This run uses the ASAP7 PDK with modified .lib files. The gates' delay, capacitance and power values were changed, so the results differ from those of the original ASAP7. The other PDK files (.lef, .gds, wire RC) are unchanged.

<file path="config.mk">
export PLATFORM = asap7
export DESIGN_NAME = mem_clear_sequencer
export DESIGN_NICKNAME = d
export VERILOG_FILES = /design/src/rtl/mem_clear_sequencer.sv
export SDC_FILE = /design/constraint.sdc
export NUM_CORES = 1
export LEC_CHECK = 0
export BUFFER_PORTS_ARGS = -buffer_cell BUFx4_ASAP7_75t_R
export CELL_PAD_IN_SITES_DETAIL_PLACEMENT = 0
export CELL_PAD_IN_SITES_GLOBAL_PLACEMENT = 2
export CORE_ASPECT_RATIO = 0.9
export CORE_MARGIN = 2
export CORE_UTILIZATION = 34
export CORNER = TC
export DETAILED_ROUTE_END_ITERATION = 10
export GPL_TIMING_DRIVEN = 0
export HOLD_SLACK_MARGIN = 2.0
export PLACE_DENSITY = 0.84
export SYNTH_ARGS = -nofsm -noshare
export SYNTH_HDL_FRONTEND = slang
export SYNTH_SLANG_ARGS = --single-unit
export TC_NLDM_LIB_FILES = /design/modified/asap7sc7p5t_AO_RVT_TT_nldm_211120.lib /design/modified/asap7sc7p5t_INVBUF_RVT_TT_nldm_220122.lib /design/modified/asap7sc7p5t_OA_RVT_TT_nldm_211120.lib /design/modified/asap7sc7p5t_SIMPLE_RVT_TT_nldm_211120.lib /design/modified/asap7sc7p5t_SEQ_RVT_TT_nldm_220123.lib
</file>
<file path="constraint.sdc">
# times in ps, capacitances in fF
create_clock -name clk -period 540 [get_ports clk]
set_clock_uncertainty 20 [all_clocks]
set_input_delay 27 -clock clk [delete_from_list [all_inputs] [get_ports clk]]
set_output_delay 27 -clock clk [all_outputs]
set_load 5 [all_outputs]
</file>
<file path="src/rtl/mem_clear_sequencer.sv">
// Zero-clear sequencer: sweeps a shared clear address over the selected SRAM
// banks, then the selected L0 buffers. It queues requests that arrive during a
// sweep and pulses Done once a whole batch of requests has been cleared.
module mem_clear_sequencer #(
  parameter int Nums_SRAM_In  = 2,
  parameter int Nums_SRAM_Out = 1,
  parameter int Nums_SRAM     = Nums_SRAM_In + Nums_SRAM_Out,
  parameter int Nums_L0_In    = 2,
  parameter int Nums_L0_Out   = 1,
  parameter int Nums_L0       = Nums_L0_In + Nums_L0_Out,
  parameter int SRAM_Depth    = 16,
  parameter int L0_Depth      = 4,
  parameter int Addr_Width    = $clog2((SRAM_Depth > L0_Depth) ? SRAM_Depth : L0_Depth)
) (
  input  logic                  clk,
  input  logic                  Reset_n,
  input  logic                  Mem_Reset,
  input  logic                  L0_Reset,
  input  logic [Nums_SRAM-1:0]  Mem_Mask,
  input  logic [Nums_L0-1:0]    L0_Mask,
  output logic [Nums_SRAM-1:0]  Mem_Clear,
  output logic [Nums_L0-1:0]    L0_Clear,
  output logic [Addr_Width-1:0] Clear_Addr,
  output logic                  Busy,
  output logic                  Datapath_Hold,
  output logic                  Done
);

  typedef enum logic [1:0] {IDLE, MEM_SWEEP, L0_SWEEP, DONE} state_t;

  localparam logic [Addr_Width-1:0] Mem_Last = Addr_Width'(SRAM_Depth - 1);
  localparam logic [Addr_Width-1:0] L0_Last  = Addr_Width'(L0_Depth - 1);

  state_t                state, state_n;
  logic [Addr_Width-1:0] addr, addr_n;
  logic [Nums_SRAM-1:0]  mem_mask_q, mem_mask_n;
  logic [Nums_L0-1:0]    l0_mask_q, l0_mask_n;
  logic                  pend_mem, pend_l0, pend_mem_n, pend_l0_n;
  logic                  enter_mem, enter_l0;

  // State, sweep address, captured masks and pending flags
  always_ff @(posedge clk or negedge Reset_n) begin
    if (!Reset_n) begin
      state      <= IDLE;
      addr       <= '0;
      mem_mask_q <= '0;
      l0_mask_q  <= '0;
      pend_mem   <= 1'b0;
      pend_l0    <= 1'b0;
    end else begin
      state      <= state_n;
      addr       <= addr_n;
      mem_mask_q <= mem_mask_n;
      l0_mask_q  <= l0_mask_n;
      pend_mem   <= pend_mem_n;
      pend_l0    <= pend_l0_n;
    end
  end

  // Next state: at the end of a phase the other pending phase is preferred,
  // then a repeat of the same phase, so a batch ends with a single Done
  always_comb begin
    state_n    = state;
    addr_n     = addr;
    mem_mask_n = mem_mask_q;
    l0_mask_n  = l0_mask_q;
    enter_mem  = 1'b0;
    enter_l0   = 1'b0;
    case (state)
      MEM_SWEEP: begin
        if (addr == Mem_Last) begin
          if (pend_l0)       enter_l0  = 1'b1;
          else if (pend_mem) enter_mem = 1'b1;
          else begin
            state_n = DONE;
            addr_n  = '0;
          end
        end else addr_n = addr + 1'b1;
      end
      L0_SWEEP: begin
        if (addr == L0_Last) begin
          if (pend_mem)     enter_mem = 1'b1;
          else if (pend_l0) enter_l0  = 1'b1;
          else begin
            state_n = DONE;
            addr_n  = '0;
          end
        end else addr_n = addr + 1'b1;
      end
      default: begin
        if (pend_mem)     enter_mem = 1'b1;
        else if (pend_l0) enter_l0  = 1'b1;
        else              state_n   = IDLE;
      end
    endcase
    if (enter_mem) begin
      state_n    = MEM_SWEEP;
      addr_n     = '0;
      mem_mask_n = Mem_Mask;
    end
    if (enter_l0) begin
      state_n   = L0_SWEEP;
      addr_n    = '0;
      l0_mask_n = L0_Mask;
    end
    // A request seen on the entry cycle re-arms the flag so the phase repeats
    pend_mem_n = Mem_Reset | (pend_mem & ~enter_mem);
    pend_l0_n  = L0_Reset  | (pend_l0  & ~enter_l0);
  end

  // Outputs decode flops only; Busy drops in the Done cycle when nothing waits
  always_comb begin
    Mem_Clear     = (state == MEM_SWEEP) ? mem_mask_q : '0;
    L0_Clear      = (state == L0_SWEEP)  ? l0_mask_q  : '0;
    Clear_Addr    = addr;
    Done          = (state == DONE);
    Busy          = (state == MEM_SWEEP) || (state == L0_SWEEP) || pend_mem || pend_l0;
    Datapath_Hold = Busy;
  end

endmodule

</file>
<file path="asap7_excerpts/config.mk">
# From asap7/config.mk (excerpt)
# A value set with ?= is a default, which the design's own settings replace.
export DONT_USE_CELLS          = *x1p*_ASAP7* *xp*_ASAP7*
export DONT_USE_CELLS          += SDF* ICG*
export MIN_ROUTING_LAYER       ?= M2
export MIN_CLK_ROUTING_LAYER   ?= M4
export MAX_ROUTING_LAYER       ?= M7
</file>
<file path="asap7_excerpts/tech.lef">
# From asap7/lef/asap7_tech_1x_201209.lef (excerpt)
LAYER M2
  TYPE ROUTING ;
  DIRECTION HORIZONTAL ;
  WIDTH 0.018 ;
  PITCH 0.045 0.036 ;
END M2
LAYER M3
  TYPE ROUTING ;
  DIRECTION VERTICAL ;
  PITCH 0.036 ;
  WIDTH 0.018 ;
END M3
LAYER M4
  TYPE ROUTING ;
  DIRECTION HORIZONTAL ;
  PITCH 0.048 ;
  WIDTH 0.024 ;
END M4
LAYER M5
  TYPE ROUTING ;
  DIRECTION VERTICAL ;
  PITCH 0.048 ;
  WIDTH 0.024 ;
END M5
LAYER M6
  TYPE ROUTING ;
  DIRECTION HORIZONTAL ;
  PITCH 0.064 ;
  WIDTH 0.032 ;
END M6
LAYER M7
  TYPE ROUTING ;
  DIRECTION VERTICAL ;
  PITCH 0.064 ;
  WIDTH 0.032 ;
  TYPE ROUTING ;
  DIRECTION VERTICAL ;
END M7
# From asap7/lef/asap7sc7p5t_28_R_1x_220121a.lef (excerpt)
SITE asap7sc7p5t
  CLASS CORE ;
  SIZE 0.054 BY 0.270 ;
END asap7sc7p5t
</file>
<file path="asap7_excerpts/setRC.tcl">
# From asap7/setRC.tcl (excerpt)
# Resistance in kohm and capacitance in fF, per um of wire. Final timing uses extracted values instead.
set_layer_rc -layer M2 -resistance 4.62311E-02 -capacitance 1.84542E-01
set_layer_rc -layer M3 -resistance 3.63251E-02 -capacitance 1.53955E-01
set_layer_rc -layer M4 -resistance 2.03083E-02 -capacitance 1.89434E-01
set_layer_rc -layer M5 -resistance 1.93005E-02 -capacitance 1.71593E-01
set_layer_rc -layer M6 -resistance 1.18619E-02 -capacitance 1.76146E-01
set_layer_rc -layer M7 -resistance 1.25311E-02 -capacitance 1.47030E-01
set_wire_rc -signal -resistance 3.23151E-02 -capacitance 1.73323E-01
set_wire_rc -clock -resistance 5.13971E-02 -capacitance 1.44549E-01
</file>
<file path="asap7_excerpts/modified/cells.lib">
/* Modified .lib (not the original ASAP7 values) */
/* Excerpt of the modified library that the flow read. Cells: for some kinds of gate, the type with
   the most instances after synthesis of run 1. Some cells of the worst setup path after synthesis
   of run 1 are included. Some of that path's arcs have their delay table, with only the index
   points near the path's slews and loads. Where several tables fit an arc's edges, the slowest sets
   its delay; tables that set no delay on this path are left out. The other tables are samples, cut
   to their first index points. Units and nominal conditions, the same in each file, are given once.
   Everything else is left out. */
/* /design/modified/asap7sc7p5t_AO_RVT_TT_nldm_211120.lib (modified) */
library (asap7sc7p5t_AO_RVT_TT_nldm_211120) {
  delay_model : table_lookup;
  capacitive_load_unit (1,ff);
  leakage_power_unit : "1pW";
  time_unit : "1ps";
  voltage_unit : "1V";
  nom_voltage : 0.7;
  lu_table_template (delay_template_7x7_x1) {
    variable_1 : input_net_transition;
    variable_2 : total_output_net_capacitance;
  }
  cell (AO21x1_ASAP7_75t_R) {
    area : 0.08748;
    leakage_power () {
      value : 93.4264;
    }
    pin (Y) {
      direction : output;
      function : "(A1 * A2) + (B)";
      timing () {
        related_pin : "A1";
        timing_sense : positive_unate;
        timing_type : combinational;
        cell_rise (delay_template_7x7_x1) {
          index_1 ("5, 10");
          index_2 ("0.72, 1.44, 2.88");
          values ( \
            "25.411, 30.3986, 39.4614", \
            "27.0995, 32.0846, 41.1392" \
          );
        }
      }
    }
    pin (A1) {
      direction : input;
      capacitance : 0.589387;
      rise_capacitance : 0.589387;
      fall_capacitance : 0.580328;
    }
    pin (A2) {
      direction : input;
      capacitance : 0.604221;
      rise_capacitance : 0.604221;
      fall_capacitance : 0.603787;
    }
    pin (B) {
      direction : input;
      capacitance : 0.604981;
      rise_capacitance : 0.598381;
      fall_capacitance : 0.604981;
    }
  }
}
/* /design/modified/asap7sc7p5t_INVBUF_RVT_TT_nldm_220122.lib (modified) */
library (asap7sc7p5t_INVBUF_RVT_TT_nldm_211120) {
  lu_table_template (delay_template_7x7_x1) {
    variable_1 : input_net_transition;
    variable_2 : total_output_net_capacitance;
  }
  cell (BUFx6f_ASAP7_75t_R) {
    area : 0.1458;
    leakage_power () {
      value : 351.974;
    }
    pin (Y) {
      direction : output;
      function : "A";
      timing () {
        related_pin : "A";
        timing_sense : positive_unate;
        timing_type : combinational;
        cell_rise (delay_template_7x7_x1) {
          index_1 ("5, 10");
          index_2 ("2.88, 5.76");
          values ( \
            "16.5985, 19.3348", \
            "18.5545, 21.2851" \
          );
        }
      }
    }
    pin (A) {
      direction : input;
      capacitance : 1.28707;
      rise_capacitance : 1.28581;
      fall_capacitance : 1.28707;
    }
  }
  cell (INVx1_ASAP7_75t_R) {
    area : 0.04374;
    leakage_power () {
      value : 23.533;
    }
    pin (Y) {
      direction : output;
      function : "!A";
      timing () {
        related_pin : "A";
        timing_sense : negative_unate;
        timing_type : combinational;
        cell_rise (delay_template_7x7_x1) {
          index_1 ("5, 10");
          index_2 ("0.72, 1.44");
          values ( \
            "6.97622, 9.93966", \
            "8.78635, 11.7321" \
          );
        }
      }
    }
    pin (A) {
      direction : input;
      capacitance : 0.51454;
      rise_capacitance : 0.51454;
      fall_capacitance : 0.514307;
    }
  }
}
/* /design/modified/asap7sc7p5t_OA_RVT_TT_nldm_211120.lib (modified) */
library (asap7sc7p5t_OA_RVT_TT_nldm_211120) {
  lu_table_template (delay_template_7x7_x1) {
    variable_1 : input_net_transition;
    variable_2 : total_output_net_capacitance;
  }
  cell (OA21x2_ASAP7_75t_R) {
    area : 0.10206;
    leakage_power () {
      value : 133.367;
    }
    pin (Y) {
      direction : output;
      function : "(A1 * B) + (A2 * B)";
      timing () {
        related_pin : "B";
        timing_sense : positive_unate;
        timing_type : combinational;
        when : "(A1 * !A2)";
        cell_rise (delay_template_7x7_x1) {
          index_1 ("20, 40");
          index_2 ("1.44, 2.88");
          values ( \
            "43.1474, 49.4233", \
            "50.0948, 56.4469" \
          );
        }
      }
    }
    pin (A1) {
      direction : input;
      capacitance : 0.615699;
      rise_capacitance : 0.607331;
      fall_capacitance : 0.615699;
    }
    pin (A2) {
      direction : input;
      capacitance : 0.649229;
      rise_capacitance : 0.648156;
      fall_capacitance : 0.649229;
    }
    pin (B) {
      direction : input;
      capacitance : 0.635646;
      rise_capacitance : 0.635646;
      fall_capacitance : 0.627273;
    }
  }
  cell (OA31x2_ASAP7_75t_R) {
    area : 0.2187;
    pin (Y) {
      direction : output;
      function : "(A1 * B1) + (A2 * B1) + (A3 * B1)";
      timing () {
        related_pin : "B1";
        timing_sense : positive_unate;
        timing_type : combinational;
        when : "(A1 * !A2 * !A3)";
        cell_fall (delay_template_7x7_x1) {
          index_1 ("5, 10, 20");
          index_2 ("5.76, 11.52, 23.04");
          values ( \
            "63.4227, 81.7334, 114.864", \
            "66.2056, 84.5007, 117.633", \
            "72.6625, 90.9705, 124.128" \
          );
        }
      }
    }
    pin (A1) {
      direction : input;
      capacitance : 0.978749;
      rise_capacitance : 0.960775;
      fall_capacitance : 0.978749;
    }
    pin (A2) {
      direction : input;
      capacitance : 0.983812;
      rise_capacitance : 0.967638;
      fall_capacitance : 0.983812;
    }
    pin (A3) {
      direction : input;
      capacitance : 1.18064;
      rise_capacitance : 1.18064;
      fall_capacitance : 1.17901;
    }
    pin (B1) {
      direction : input;
      capacitance : 0.556998;
      rise_capacitance : 0.556998;
      fall_capacitance : 0.548394;
    }
  }
}
/* /design/modified/asap7sc7p5t_SIMPLE_RVT_TT_nldm_211120.lib (modified) */
library (asap7sc7p5t_SIMPLE_RVT_TT_nldm_211120) {
  lu_table_template (delay_template_7x7_x1) {
    variable_1 : input_net_transition;
    variable_2 : total_output_net_capacitance;
  }
  power_lut_template (power_template_7x7_x1) {
    variable_1 : input_transition_time;
    variable_2 : total_output_net_capacitance;
  }
  cell (AND2x2_ASAP7_75t_R) {
    area : 0.08748;
    leakage_power () {
      value : 130.314;
    }
    pin (Y) {
      direction : output;
      function : "(A * B)";
      timing () {
        related_pin : "A";
        timing_sense : positive_unate;
        timing_type : combinational;
        cell_rise (delay_template_7x7_x1) {
          index_1 ("5, 10");
          index_2 ("1.44, 2.88");
          values ( \
            "33.1605, 39.2753", \
            "35.2275, 41.3239" \
          );
        }
      }
    }
    pin (A) {
      direction : input;
      capacitance : 0.507492;
      rise_capacitance : 0.507492;
      fall_capacitance : 0.493608;
    }
    pin (B) {
      direction : input;
      capacitance : 0.552638;
      rise_capacitance : 0.552326;
      fall_capacitance : 0.552638;
    }
  }
  cell (NAND2x1_ASAP7_75t_R) {
    area : 0.08748;
    leakage_power () {
      value : 47.4425;
    }
    pin (Y) {
      direction : output;
      function : "(!A) + (!B)";
      timing () {
        related_pin : "B";
        timing_sense : negative_unate;
        timing_type : combinational;
        cell_rise (delay_template_7x7_x1) {
          index_1 ("40, 80, 160");
          index_2 ("0.72, 1.44");
          values ( \
            "21.1533, 26.7896", \
            "28.7417, 36.5288", \
            "39.8605, 50.3268" \
          );
        }
      }
      internal_power () {
        related_pin : "B";
        rise_power (power_template_7x7_x1) {
          index_1 ("5, 10, 20");
          index_2 ("0.72, 1.44, 2.88");
          values ( \
            "0.234613, 0.243946, 0.251505", \
            "0.225383, 0.232695, 0.241153", \
            "0.216252, 0.221816, 0.230244" \
          );
        }
      }
    }
    pin (A) {
      direction : input;
      capacitance : 0.910968;
      rise_capacitance : 0.910968;
      fall_capacitance : 0.877653;
    }
    pin (B) {
      direction : input;
      capacitance : 0.911105;
      rise_capacitance : 0.909736;
      fall_capacitance : 0.911105;
    }
  }
  cell (NOR2x1_ASAP7_75t_R) {
    area : 0.08748;
    leakage_power () {
      value : 38.5695;
    }
    pin (Y) {
      direction : output;
      function : "(!A * !B)";
      timing () {
        related_pin : "A";
        timing_sense : negative_unate;
        timing_type : combinational;
        cell_rise (delay_template_7x7_x1) {
          index_1 ("5, 10");
          index_2 ("0.72, 1.44");
          values ( \
            "10.1608, 13.2324", \
            "11.8069, 14.9027" \
          );
        }
      }
      internal_power () {
        related_pin : "B";
        rise_power (power_template_7x7_x1) {
          index_1 ("5, 10");
          index_2 ("0.72, 1.44");
          values ( \
            "0.312471, 0.318595", \
            "0.302565, 0.311987" \
          );
        }
      }
    }
    pin (A) {
      direction : input;
      capacitance : 0.851156;
      rise_capacitance : 0.819182;
      fall_capacitance : 0.851156;
    }
    pin (B) {
      direction : input;
      capacitance : 0.864603;
      rise_capacitance : 0.864603;
      fall_capacitance : 0.862503;
    }
  }
  cell (OR2x2_ASAP7_75t_R) {
    area : 0.08748;
    leakage_power () {
      value : 148.684;
    }
    pin (Y) {
      direction : output;
      function : "(A) + (B)";
    }
    pin (A) {
      direction : input;
      capacitance : 0.618195;
      rise_capacitance : 0.604459;
      fall_capacitance : 0.618195;
    }
    pin (B) {
      direction : input;
      capacitance : 0.635332;
      rise_capacitance : 0.635332;
      fall_capacitance : 0.633862;
    }
  }
  cell (OR4x1_ASAP7_75t_R) {
    area : 0.10206;
    pin (Y) {
      direction : output;
      function : "(A) + (B) + (C) + (D)";
      timing () {
        related_pin : "D";
        timing_sense : positive_unate;
        timing_type : combinational;
        cell_fall (delay_template_7x7_x1) {
          index_1 ("10, 20, 40");
          index_2 ("0.72, 1.44");
          values ( \
            "52.7584, 58.4399", \
            "55.3686, 61.0793", \
            "60.1457, 65.8398" \
          );
        }
      }
    }
    pin (A) {
      direction : input;
      capacitance : 0.727333;
      rise_capacitance : 0.727333;
      fall_capacitance : 0.722848;
    }
    pin (B) {
      direction : input;
      capacitance : 0.673263;
      rise_capacitance : 0.66011;
      fall_capacitance : 0.673263;
    }
    pin (C) {
      direction : input;
      capacitance : 0.668288;
      rise_capacitance : 0.655175;
      fall_capacitance : 0.668288;
    }
    pin (D) {
      direction : input;
      capacitance : 0.692023;
      rise_capacitance : 0.676846;
      fall_capacitance : 0.692023;
    }
  }
  cell (TIEHIx1_ASAP7_75t_R) {
    area : 0.04374;
    leakage_power () {
      value : 0.710235;
    }
    pin (H) {
      direction : output;
      function : "1";
    }
  }
  cell (XNOR2x2_ASAP7_75t_R) {
    area : 0.16038;
    leakage_power () {
      value : 229.441;
    }
    pin (Y) {
      direction : output;
      function : "(A * B) + (!A * !B)";
      timing () {
        related_pin : "A";
        timing_sense : positive_unate;
        timing_type : combinational;
        when : "B";
        cell_rise (delay_template_7x7_x1) {
          index_1 ("5, 10");
          index_2 ("1.44, 2.88");
          values ( \
            "37.0912, 43.3509", \
            "39.0469, 45.3057" \
          );
        }
      }
    }
    pin (A) {
      direction : input;
      capacitance : 1.10883;
      rise_capacitance : 1.10397;
      fall_capacitance : 1.10883;
    }
    pin (B) {
      direction : input;
      capacitance : 1.072;
      rise_capacitance : 1.072;
      fall_capacitance : 0.952778;
    }
  }
}
/* /design/modified/asap7sc7p5t_SEQ_RVT_TT_nldm_220123.lib (modified) */
library (asap7sc7p5t_SEQ_RVT_TT_nldm_220123) {
  lu_table_template (delay_template_7x7) {
    variable_1 : input_net_transition;
    variable_2 : total_output_net_capacitance;
  }
  power_lut_template (passive_power_template_7x1) {
    variable_1 : input_transition_time;
  }
  cell (DFFASRHQNx1_ASAP7_75t_R) {
    area : 0.37908;
    leakage_power () {
      value : 167.362;
    }
    pin (QN) {
      direction : output;
      function : "IQN";
      timing () {
        related_pin : "CLK";
        timing_sense : non_unate;
        timing_type : rising_edge;
        cell_fall (delay_template_7x7) {
          index_1 ("5, 10");
          index_2 ("1.44, 2.88, 5.76, 11.52");
          values ( \
            "70.3409, 81.3315, 97.5808, 123.735", \
            "72.4281, 83.4239, 99.6731, 125.833" \
          );
        }
      }
    }
    pin (CLK) {
      direction : input;
      capacitance : 0.425867;
      rise_capacitance : 0.425867;
      fall_capacitance : 0.424208;
      internal_power () {
        when : "(!D * !RESETN * !SETN * !QN)";
        rise_power (passive_power_template_7x1) {
          index_1 ("5, 10");
          values ( \
            "0.413872, 0.409367" \
          );
        }
      }
    }
    pin (D) {
      direction : input;
      capacitance : 0.516745;
      rise_capacitance : 0.516745;
      fall_capacitance : 0.514055;
    }
    pin (RESETN) {
      direction : input;
      capacitance : 0.680607;
      rise_capacitance : 0.680607;
      fall_capacitance : 0.678338;
    }
    pin (SETN) {
      direction : input;
      capacitance : 0.993094;
      rise_capacitance : 0.991061;
      fall_capacitance : 0.993094;
    }
    ff (IQN,IQNN) {
      clear : "!SETN";
      clocked_on : "CLK";
      next_state : "!D";
      preset : "!RESETN";
    }
  }
}
</file>
Results with the modified .lib:
The excerpt's cells in the synthesized netlist of run 1
{ "synth_cells_by_type": {"columns": ["cell", "n", "area_um2"], "rows": [
  ["DFFASRHQNx1", 14, 5.307],
  ["NOR2x1", 10, 0.875],
  ["NAND2x1", 9, 0.787],
  ["INVx1", 9, 0.394],
  ["AO21x1", 8, 0.700],
  ["OA21x2", 5, 0.510],
  ["AND2x2", 4, 0.350],
  ["BUFx6f", 3, 0.437],
  ["OR2x2", 3, 0.262],
  ["OR4x1", 2, 0.204],
  ["OA31x2", 1, 0.219],
  ["XNOR2x2", 1, 0.160],
  ["TIEHIx1", 1, 0.044],
  ["other types (9)", 21, 2.187],
  ["all cells", 91, 12.437]
]} }

Slew, load and delay along the worst setup path after synthesis of run 1
No wires, ideal clock.
{ "synth_launch": {"path_kind": "reg2reg", "launch_clk_at_ps": 0.0} }
{ "synth_arcs": {"columns": ["cell", "pins", "edges", "input_transition_ps", "fanout", "output_load_fF", "arc_delay_ps", "t_out_ps"], "rows": [
  ["DFFASRHQNx1", "CLK -> QN", "rise -> fall", 0.0, 6, 4.32, 87.4, 87.4],
  ["OR4x2", "B -> Y", "fall -> fall", 57.3, 6, 3.98, 87.2, 174.6],
  ["OR4x1", "D -> Y", "fall -> fall", 37.7, 1, 0.55, 58.2, 232.8],
  ["OA31x2", "B1 -> Y", "fall -> fall", 18.3, 9, 6.41, 73.6, 306.4],
  ["NAND2x1", "B -> Y", "fall -> rise", 50.5, 1, 0.64, 22.4, 328.8],
  ["OA21x2", "B -> Y", "rise -> rise", 23.9, 1, 0.52, 40.5, 369.3]
]} }
{ "synth_path_end": {"arrival_ps": 369.3, "t_required_ps": 489.3, "setup_slack_ps": 120.0} }

Results with the modified .lib:
==> results of run 1 <==
[layout by cell type, fill, tap and decap left out]
cell,instances
OR4x2,2
BUFx4,22
TIEHIx1,14
DFFASRHQNx1,14
OA31x2,1
INVx3,1
OR4x1,2
OA21x2,5
AO21x1,8
BUFx6f,3
OAI21x1,1
BUFx2,14
OA211x2,4
NOR2x1,10
OR3x1,3
AND3x1,3
OR2x2,3
AO32x1,3
XNOR2x2,1
AOI21x1,3
NAND2x1,9
AND2x2,4
INVx1,9
[cells by family after synthesis]
family          after synthesis  share of synthesized area [%]
compound gates               25                           21.8
flops                        14                           42.7
other cells                   1                          0.352
buf+inv                      14                           7.85
simple gates                 36                           26.0
xor+xnor                      1                           1.29
[critical path: stages, from the launching register on]
cell and delay, ps:
DFFASRHQNx1 100, OR4x2 93, OR4x1 61, OA31x2 79, NAND2x1 26, OA21x2 42
[layout make-up]
type                       instances  area share (%)
inverter                          10            2.69
buffer                             4            2.94
tap                               40            6.72
sequential                        14            30.6
clock buffer                       3            1.26
multi-input combinational         62            35.2
tie                               14            3.53
timing repair buffer              32            17.1
[state kept, by name, summed over array words and instances, names as in the netlist]
register	flops
Clear_Addr	4
l0_mask_q	3
mem_mask_q	3
pend_l0	1
pend_mem	1
state	2
[report_power, final]
group	internal (mW)	total, mW	leakage (nW)	switching [mW]
Sequential	0.0751	0.0881	1.46	0.0129
Combinational	0.0629	0.114	9.39	0.0509
Clock	0.00716	0.0157	0.176	0.00850
[path summary, 6_finish.rpt]
path                                 end  slack, ps  depth (start not counted)
max                         l0_mask_q[0]         95                          5
min                        mem_mask_q[2]          9                          4
max reg2reg                 l0_mask_q[0]         95                          5
min reg2reg                 l0_mask_q[0]         78                          2
max in group asynchronous  mem_mask_q[1]        461                          4
min in group asynchronous  Clear_Addr[3]         15                          4
[routing by layer]
layer	part of all wire [%]	vias to the layer above	GRT usage, %
M5	3.6	0	0.926
M7	0	-	0
M3	45	41	6.18
M4	6.3	15	1.77
M2	44	483	6.85
M6	0	0	0
M1	-	390	-
[synthesized netlist by cell type]
master / number
OA21x2: 5
AND3x1: 3
DFFASRHQNx1: 14
AOI21x1: 3
NOR2x1: 10
BUFx2: 1
INVx1: 9
OR4x2: 2
OAI21x1: 1
OR3x1: 3
TIEHIx1: 1
BUFx6f: 3
OR2x2: 3
OA31x2: 1
INVx3: 1
OA211x2: 4
AO21x1: 8
AND2x2: 4
AO32x1: 3
NAND2x1: 9
XNOR2x2: 1
OR4x1: 2
==> results by group, run 1 <==
CTS
  – CTS tree: done
  – Htree depth: 1
  – CTS buffer count: 3
  – Clock Pin Slew Worst Setup and Hold Paths: 25 ps
  – Root Buffer: BUFx2
  – Hold-fix buffers at CTS: 7
  – Clk Latency, worst-skew pair: 47 ps
  – Clk sink count: 14
  – Max Root-Sink Buffers: 2
  – Post-CTS sizing: 0
  – Post-CTS setup buffers: 0

Floorplanning
  – Row count: 20
  – Starting density of the core: 36.5%
  – Die H: 9.74 µm
  – Die area: 101 µm²
  – Core region area: roughly 34 µm²
  – Die W: slightly above 10 µm
  – IO Count: 23

Logic synthesis
  – Mapped Area: 12.4 µm²
  – Ranking of synthesized cells by area: DFFASRHQNx1 43%, NOR2x1 7.0%, NAND2x1 6.3%, AO21x1 5.6%, OA21x2 4.1%
  – Cell count after synthesis: 91
  – Area leader, netlist: DFFASRHQNx1
  – Synth unique cells: 22
  – Yosys warning count: 1
  – Yosys reg bits: 14
  – Area share of the leading cell type in the synthesized netlist: 42.7%
  – Syn avg cell area: 0.137 µm²
  – Seq/Total Area, Yosys: 42.7%

Cells and area
  – Area of the multi-input gates: 6.11 µm²
  – Share of cells above drive strength 1: 43.2%
  – Sequential Area: 5.31 µm²
  – Final std cells w/o fill: 179
  – Synth-to-Final Area Change: 39.6%
  – Ant. Diodes: 0
  – Final core occ: 50.9%
  – # fillers: 205
  – Nets: approximately 150
  – Final instance area: 17.4 µm²

Worst setup path
  – Worst Setup Start Kind: register
  – Worst Setup SP: Clear_Addr[1]
  – Critical Path Fanout Max: 9
  – Reg2reg start: Clear_Addr[1]
  – Crit end category: register
  – Required @ worst endpoint: 546 ps
  – Crit path arrival time: 451 ps
  – CP Class: reg -> reg

STA
  – Top achievable clock speed: 2250 MHz
  – Least-Margin Pin Slew: 104 ps
  – Slew Limit Headroom: 67.6%
  – Setup ws final: ~95 ps
  – Final worst path period share: approximately 82%
  – Min cycle time layout: 445 ps
  – Final Hold Vio Count: 0
  – Final slew viol count: 0
  – Hold WS: 9.20 ps
  – Setup Viol. Count Final: 0
  – Setup TNS: 0 ps
  – RSZ-0062 raised after global routing: no

Drt
  – Starting DRT DRC Count: 9
  – Total Wirelength: 253 µm
  – DR vias/cell: 5.19
  – Wire length on M3: 114 µm
  – DR DRC count: 0
  – Routed WL per cell: 1.41 µm
  – M2 Wirelength: approximately 110 µm
  – Vias: 929
  – First-pass detailed-route iteration total: 2
  – M4 Wirelength: 16 µm
  – Final antenna-violating net count: 0

Outcome
  – Status: completed

GRT
  – First-pass GRT wire length: 427 µm
  – GRT Overall Usage: 3.23%
  – GRT Residual Overflow: 0
  – Largest net degree at the start of global routing: 15
  – Vias in the first global route: 891

Place
  – Buffers on Ports: 22
  – Dpl ws: 93.7 ps
  – Hpwl dp: 202 µm
  – GPL Wtd Cong: 0.477
  – Placed cells: approximately 170
  – Post-DP Area: 16.4 µm²

Hold path
  – HP Start: Mem_Mask[2]
  – Worst Hold Class: in -> reg

Flow run
  – Max-Cap Viols: 0

Power and ir drop
  – Leak pwr: 11.0 nW
  – Pwr dens: 12500 mW/mm²
  – Worst vdd ir: 0.00262 V
  – Total power: 0.217 mW
Note: power is estimated with default switching activity, not from simulation.
==> inputs of run 2 (changes only) <==
- CORE_UTILIZATION: 34 -> 31
- PLACE_DENSITY: 0.84 -> 0.81
- clock period: 540 -> 380 ps (I/O delays scaled with it)
Results with the modified .lib:
==> results by group, run 2 (synthesis results as in run 1) <==
STA
  – Final worst path period share: 109% (+27 points)
  – RSZ-0062 raised after global routing: yes
  – Setup Viol. Count Final: 11 (+11)
  – Min cycle time layout: 415 ps (-29.2 ps)
  – Least-Margin Pin Slew: 78.8 ps (-25.0 ps)
  – Setup ws final: -35.4 ps (-131 ps)
  – Hold WS: 4.96 ps (-4.24 ps)
  – Slew Limit Headroom: 75.4% (+7.8 points)
  – Setup TNS: -290 ps (-290 ps)
  – Top achievable clock speed: 2410 MHz (+7.0%)
  – Final slew viol count: 0 (unchanged)
  – Final Hold Vio Count: 0 (unchanged)

GRT
  – GRT Overall Usage: 3.29% (+0.062 points)
  – Largest net degree at the start of global routing: 15 (unchanged)
  – Vias in the first global route: 1038 (+16%)
  – First-pass GRT wire length: 446 µm (+4.4%)
  – GRT Residual Overflow: 0 (unchanged)

Floorplanning
  – Row count: 21 (+5.0%)
  – IO Count: 23 (unchanged)
  – Starting density of the core: 33.3% (-3.2 points)
  – Core region area: 37.4 µm² (+9.5%)
  – Die H: 10.0 µm (+2.8%)
  – Die area: 107 µm² (+5.8%)
  – Die W: 10.7 µm (+2.9%)

CTS
  – Clk Latency, worst-skew pair: 48 ps (about the same)
  – Htree depth: 1 (unchanged)
  – Clk sink count: 14 (unchanged)
  – Clock Pin Slew Worst Setup and Hold Paths: 28 ps (+3 ps)
  – Max Root-Sink Buffers: 2 (unchanged)
  – CTS buffer count: 3 (unchanged)
  – CTS tree: done
  – Root Buffer: BUFx2

Drt
  – Vias: 1083 (+17%)
  – First-pass detailed-route iteration total: 2 (unchanged)
  – DR DRC count: 0 (unchanged)
  – Routed WL per cell: 1.44 µm (+1.6%)
  – DR vias/cell: 5.55 (+7.0%)
  – Total Wirelength: 280 µm (+11%)
  – Starting DRT DRC Count: 14 (+5)
  – Final antenna-violating net count: 0 (unchanged)

Place
  – Buffers on Ports: 22 (unchanged)
  – Placed cells: 168 (+1.2%)
  – Hpwl dp: 204 µm (+1.1%)
  – GPL Wtd Cong: 0.490 (+2.6%)
  – Dpl ws: -62.0 ps (-156 ps)

Outcome
  – Failing checks: negative setup slack
  – Status: finished with violations

Worst setup path
  – CP Class: reg -> reg
  – Crit end category: register
  – Crit-path cells: OR4x2 -> OR4x1 -> OA31x2 -> NAND2x1 -> OA21x2
  – Worst Setup Start Kind: register
  – Buffers plus inverters on the worst setup path: 0 (unchanged)
  – Reg2reg start: Clear_Addr[0]
  – Worst Setup SP: Clear_Addr[0]
  – CP delay by family, top: simple AND/OR/NAND/NOR gates
  – Required @ worst endpoint: 388 ps (-158 ps)
  – Max stage delay on crit path: 94 ps (-6 ps)
  – CP max-delay cell: DFFASRHQNx1
  – Critical Path Fanout Max: 5 (-4)
  – Crit path arrival time: 424 ps (-27 ps)

Hold path
  – Worst Hold Class: in -> async

Cells and area
  – Sequential Area: 5.31 µm² (unchanged)
  – # fillers: 221 (+7.8%)
  – Max reg flops: 4 (unchanged)
  – Nets: 165 (+9.3%)
  – Synth-to-Final Area Change: 53.6%
  – Final core occ: 51.1% (+0.23 points)
  – Commonest non-fill, non-tap cell in the layout: BUFx4
  – Final std cells w/o fill: 195 (+8.9%)
  – Area of the multi-input gates: 6.56 µm² (+7.4%)
  – Share of cells above drive strength 1: 50.3% (+7.2 points)
  – Ant. Diodes: 0 (unchanged)
  – Commonest non-fill, non-tap cells in the layout: 22 x BUFx4, 16 x BUFx2, 14 x DFFASRHQNx1, 14 x TIEHIx1

Power and ir drop
  – Worst vdd ir: 0.00378 V (+44%)
  – Leak pwr: 13.4 nW (+22%)
  – Pwr dens: 17400 mW/mm² (+39%)

Flow run
  – Max-Cap Viols: 0 (unchanged)
==> run 2: cell types whose count changed in the layout (fill, tap and decap cells not counted), sizes merged <==
cell  change
OA31      +1
BUF      +13
==> run 2: power by group <==
part	total, mW	internal, mW	switching [mW]
Clock	0.0235	0.0102	0.0133
Sequential	0.124	0.107	0.0169
Combinational	0.186	0.105	0.0811
==> run 2: worst min-delay path: stages <==
cell   delay [ps]
BUFx2          15
BUFx2          18
BUFx4          24
BUFx2          41
==> run 2: path summary, 6_finish.rpt <==
path	depth (start not counted)	end	slack, ps
max	5	l0_mask_q[2]	-35
min reg2reg	2	l0_mask_q[1]	76
min in group clk	3	pend_mem	7
min	4	Clear_Addr[3]	5
max in group asynchronous	4	mem_mask_q[2]	311
max reg2reg	5	l0_mask_q[2]	-35
==> run 2: repair_timing <==
action,4_1_cts,5_1_grt
endpoints found under the setup margin,13,12
hold buffers,12,0
setup buffers,11,0
pin swaps,15,6
resized for setup,3,1
hold endpoints to repair,22,0
cloned,1,0
==> run 2: area by class of cell <==
cell class,instances,share of cell area [%]
tie cells,14,3.21
multi-input cells,63,34.4
repair buffers,45,22.0
inverters,10,2.44
flip-flops and latches,14,27.8
clock buffers,3,1.15
well taps,42,6.41
plain buffers,4,2.67
==> run 2: per-stage QoR <==
stage	power, mW	instance area, µm²
after global routing	0.344	19.1
after detailed placement	0.288	16.5
after global placement	0.287	16.5
after floorplan	0.248	13.0
final	0.333	19.1
after CTS	0.333	19.0
==> run 2: routing by layer <==
layer  wire length [µm]  vias up  part of all wire [%]  GRT usage [%]
M1                    -      421                     -              -
M2                   99      592                    35           6.17
M3                  137       51                    49           6.57
M4                   29       19                    10           2.02
M5                   14        0                   5.0           1.33
M6                    0        0                     0              0
M7                    0        -                     0              0
==> inputs of run 3 (changes only) <==
- PLACE_DENSITY: 0.81 -> default
- PLACE_DENSITY_LB_ADDON: default -> 0.1
Results with the modified .lib:
==> results by group, run 3 (synthesis results as in run 1) <==
Drt
  – Total Wirelength: 294 µm (+5.0%)
  – DR top layer: M5
  – DR DRC count: 0 (unchanged)
  – M4 Wirelength: 26 µm (-10%)
  – DR vias/cell: 5.31 (-4.5%)
  – Final antenna-violating net count: 0 (unchanged)
  – Starting DRT DRC Count: 6 (-8)
  – M2 Wirelength: 122 µm (+23%)
  – Vias: 1061 (-2.0%)
  – First-pass detailed-route iteration total: 2 (unchanged)
  – Routed WL per cell: 1.47 µm (+2.4%)
  – Wire length on M3: 137 µm (unchanged)

GRT
  – Vias in the first global route: 993 (-4.3%)
  – GRT Residual Overflow: 0 (unchanged)
  – Largest net degree at the start of global routing: 15 (unchanged)
  – First-pass GRT wire length: 483 µm (+8.3%)
  – GRT Overall Usage: 3.49% (+0.21 points)

CTS
  – Root Buffer: BUFx2
  – CTS buffer count: 3 (unchanged)
  – Htree depth: 1 (unchanged)
  – Max Root-Sink Buffers: 2 (unchanged)
  – Clk Latency, worst-skew pair: 49 ps (about the same)
  – CTS tree: done
  – Clk sink count: 14 (unchanged)
  – Clock Pin Slew Worst Setup and Hold Paths: 30 ps (+2 ps)

Floorplanning
  – Row count: 21 (unchanged)
  – Die W: 10.7 µm (unchanged)
  – Starting density of the core: 33.3% (unchanged)
  – IO Count: 23 (unchanged)
  – Die area: 107 µm² (unchanged)
  – Die H: 10.0 µm (unchanged)
  – Core region area: 37.4 µm² (unchanged)

Outcome
  – Status: finished with violations
  – Failing checks: negative setup slack

Place
  – GPL Wtd Cong: 0.493 (+0.65%)
  – Buffers on Ports: 22 (unchanged)
  – Dpl ws: -63.8 ps (-1.82 ps)
  – Hpwl dp: 207 µm (+1.2%)

Cells and area
  – Share of cells above drive strength 1: 51.9% (+1.6 points)
  – Nets: 169 (+2.4%)
  – Ant. Diodes: 0 (unchanged)
  – Commonest non-fill, non-tap cells in the layout: 22 x BUFx4, 18 x BUFx2, 14 x DFFASRHQNx1, 14 x TIEHIx1, 10 x BUFx3
  – Sequential Area: 5.31 µm² (unchanged)
  – Synth-to-Final Area Change: 57.6%
  – Max reg flops: 4 (unchanged)
  – Area of the multi-input gates: 6.50 µm² (-0.89%)
  – Commonest non-fill, non-tap cell in the layout: BUFx4
  – # fillers: 217 (-1.8%)

Worst setup path
  – Crit path arrival time: 437 ps (+13 ps)
  – Crit end category: register
  – Reg2Reg Depth: 6 (+1)
  – Critical Path Fanout Max: 5 (unchanged)
  – Required @ worst endpoint: 405 ps (+17 ps)
  – Worst Setup Start Kind: register
  – CP Class: reg -> reg

Power and ir drop
  – Pwr dens: 18000 mW/mm² (+3.0%)
  – Leak pwr: 14.0 nW (+4.4%)
  – Worst vdd ir: 0.00416 V (+10%)
  – Total power: 0.352 mW (+5.7%)

STA
  – Final worst path period share: 108% (-0.85 points)
  – Min cycle time layout: 412 ps (-3.25 ps)
  – Top achievable clock speed: 2430 MHz (+0.79%)
  – Setup ws final: -32.2 ps (+3.25 ps)
  – RSZ-0062 raised after global routing: yes
  – Setup Viol. Count Final: 12 (+1)
  – Final Hold Vio Count: 0 (unchanged)
  – Final slew viol count: 0 (unchanged)
  – Least-Margin Pin Slew: 71.2 ps (-7.61 ps)
  – Slew Limit Headroom: 77.7% (+2.4 points)

Hold path
  – Hold path depth: 3
  – Worst Hold Class: in -> reg

Flow run
  – Max-Cap Viols: 0 (unchanged)
-- run 3: stage by stage --
stage	cell area, µm²	cells	hold slack (ps)	util (%)	setup TNS (ps)
after floorplan	13.0	104	-26.6	-	-248
after global placement	16.5	168	3.46	44.1	-491
after detailed placement	16.5	168	3.60	44.1	-501
after CTS	18.8	192	2.18	50.3	-421
after global routing	19.6	200	2.51	52.5	-365
final	19.6	200	4.28	52.5	-256
-- run 3: final timing paths --
path	from	to	slack (ps)
max	Clear_Addr[1]	Clear_Addr[2]	-32
min	Mem_Reset	pend_mem	4
max reg2reg	Clear_Addr[1]	Clear_Addr[2]	-32
min reg2reg	l0_mask_q[1]	l0_mask_q[1]	77
max in group asynchronous	Reset_n	l0_mask_q[0]	310
min in group asynchronous	Reset_n	pend_mem	6
-- run 3: worst max-delay path: stages (launching register included) --
cell,delay [ps]
DFFASRHQNx1,94
OR2x2,50
OA211x2,60
BUFx6f,28
OR2x2,35
OA211x2,64
AO32x1,57
-- run 3: report_power, final --
group          internal, mW  leakage (nW)  switching [mW]  total, mW
sequential            0.107          1.46          0.0169      0.123
clock                0.0211         0.381          0.0141     0.0352
combinational         0.111          12.2          0.0823      0.194
-- run 3: area by class of cell --
cell class                 count  share of cell area, %
sequential                    14                   27.1
clock buffer                   4                   2.01
timing repair buffer          49                   23.4
inverter                      10                   2.38
tie                           14                   3.13
buffer                         4                   2.60
tap                           42                   6.25
multi-input combinational     63                   33.2
-- run 3: timing repair --
item	4_1_cts	5_1_grt
pin swaps	13	10
endpoints found under the hold margin	22	1
endpoints found under the setup margin	13	15
resized for setup	2	2
hold buffers	13	1
gates cloned	1	0
setup buffers	6	7
-- run 3: metal layers --
metal | GRT usage (%) | vias up
M1 | - | 430
M2 | 7.87 | 567
M3 | 6.33 | 47
M4 | 1.83 | 17
M5 | 1.09 | 0
M6 | 0 | 0
M7 | 0 | -
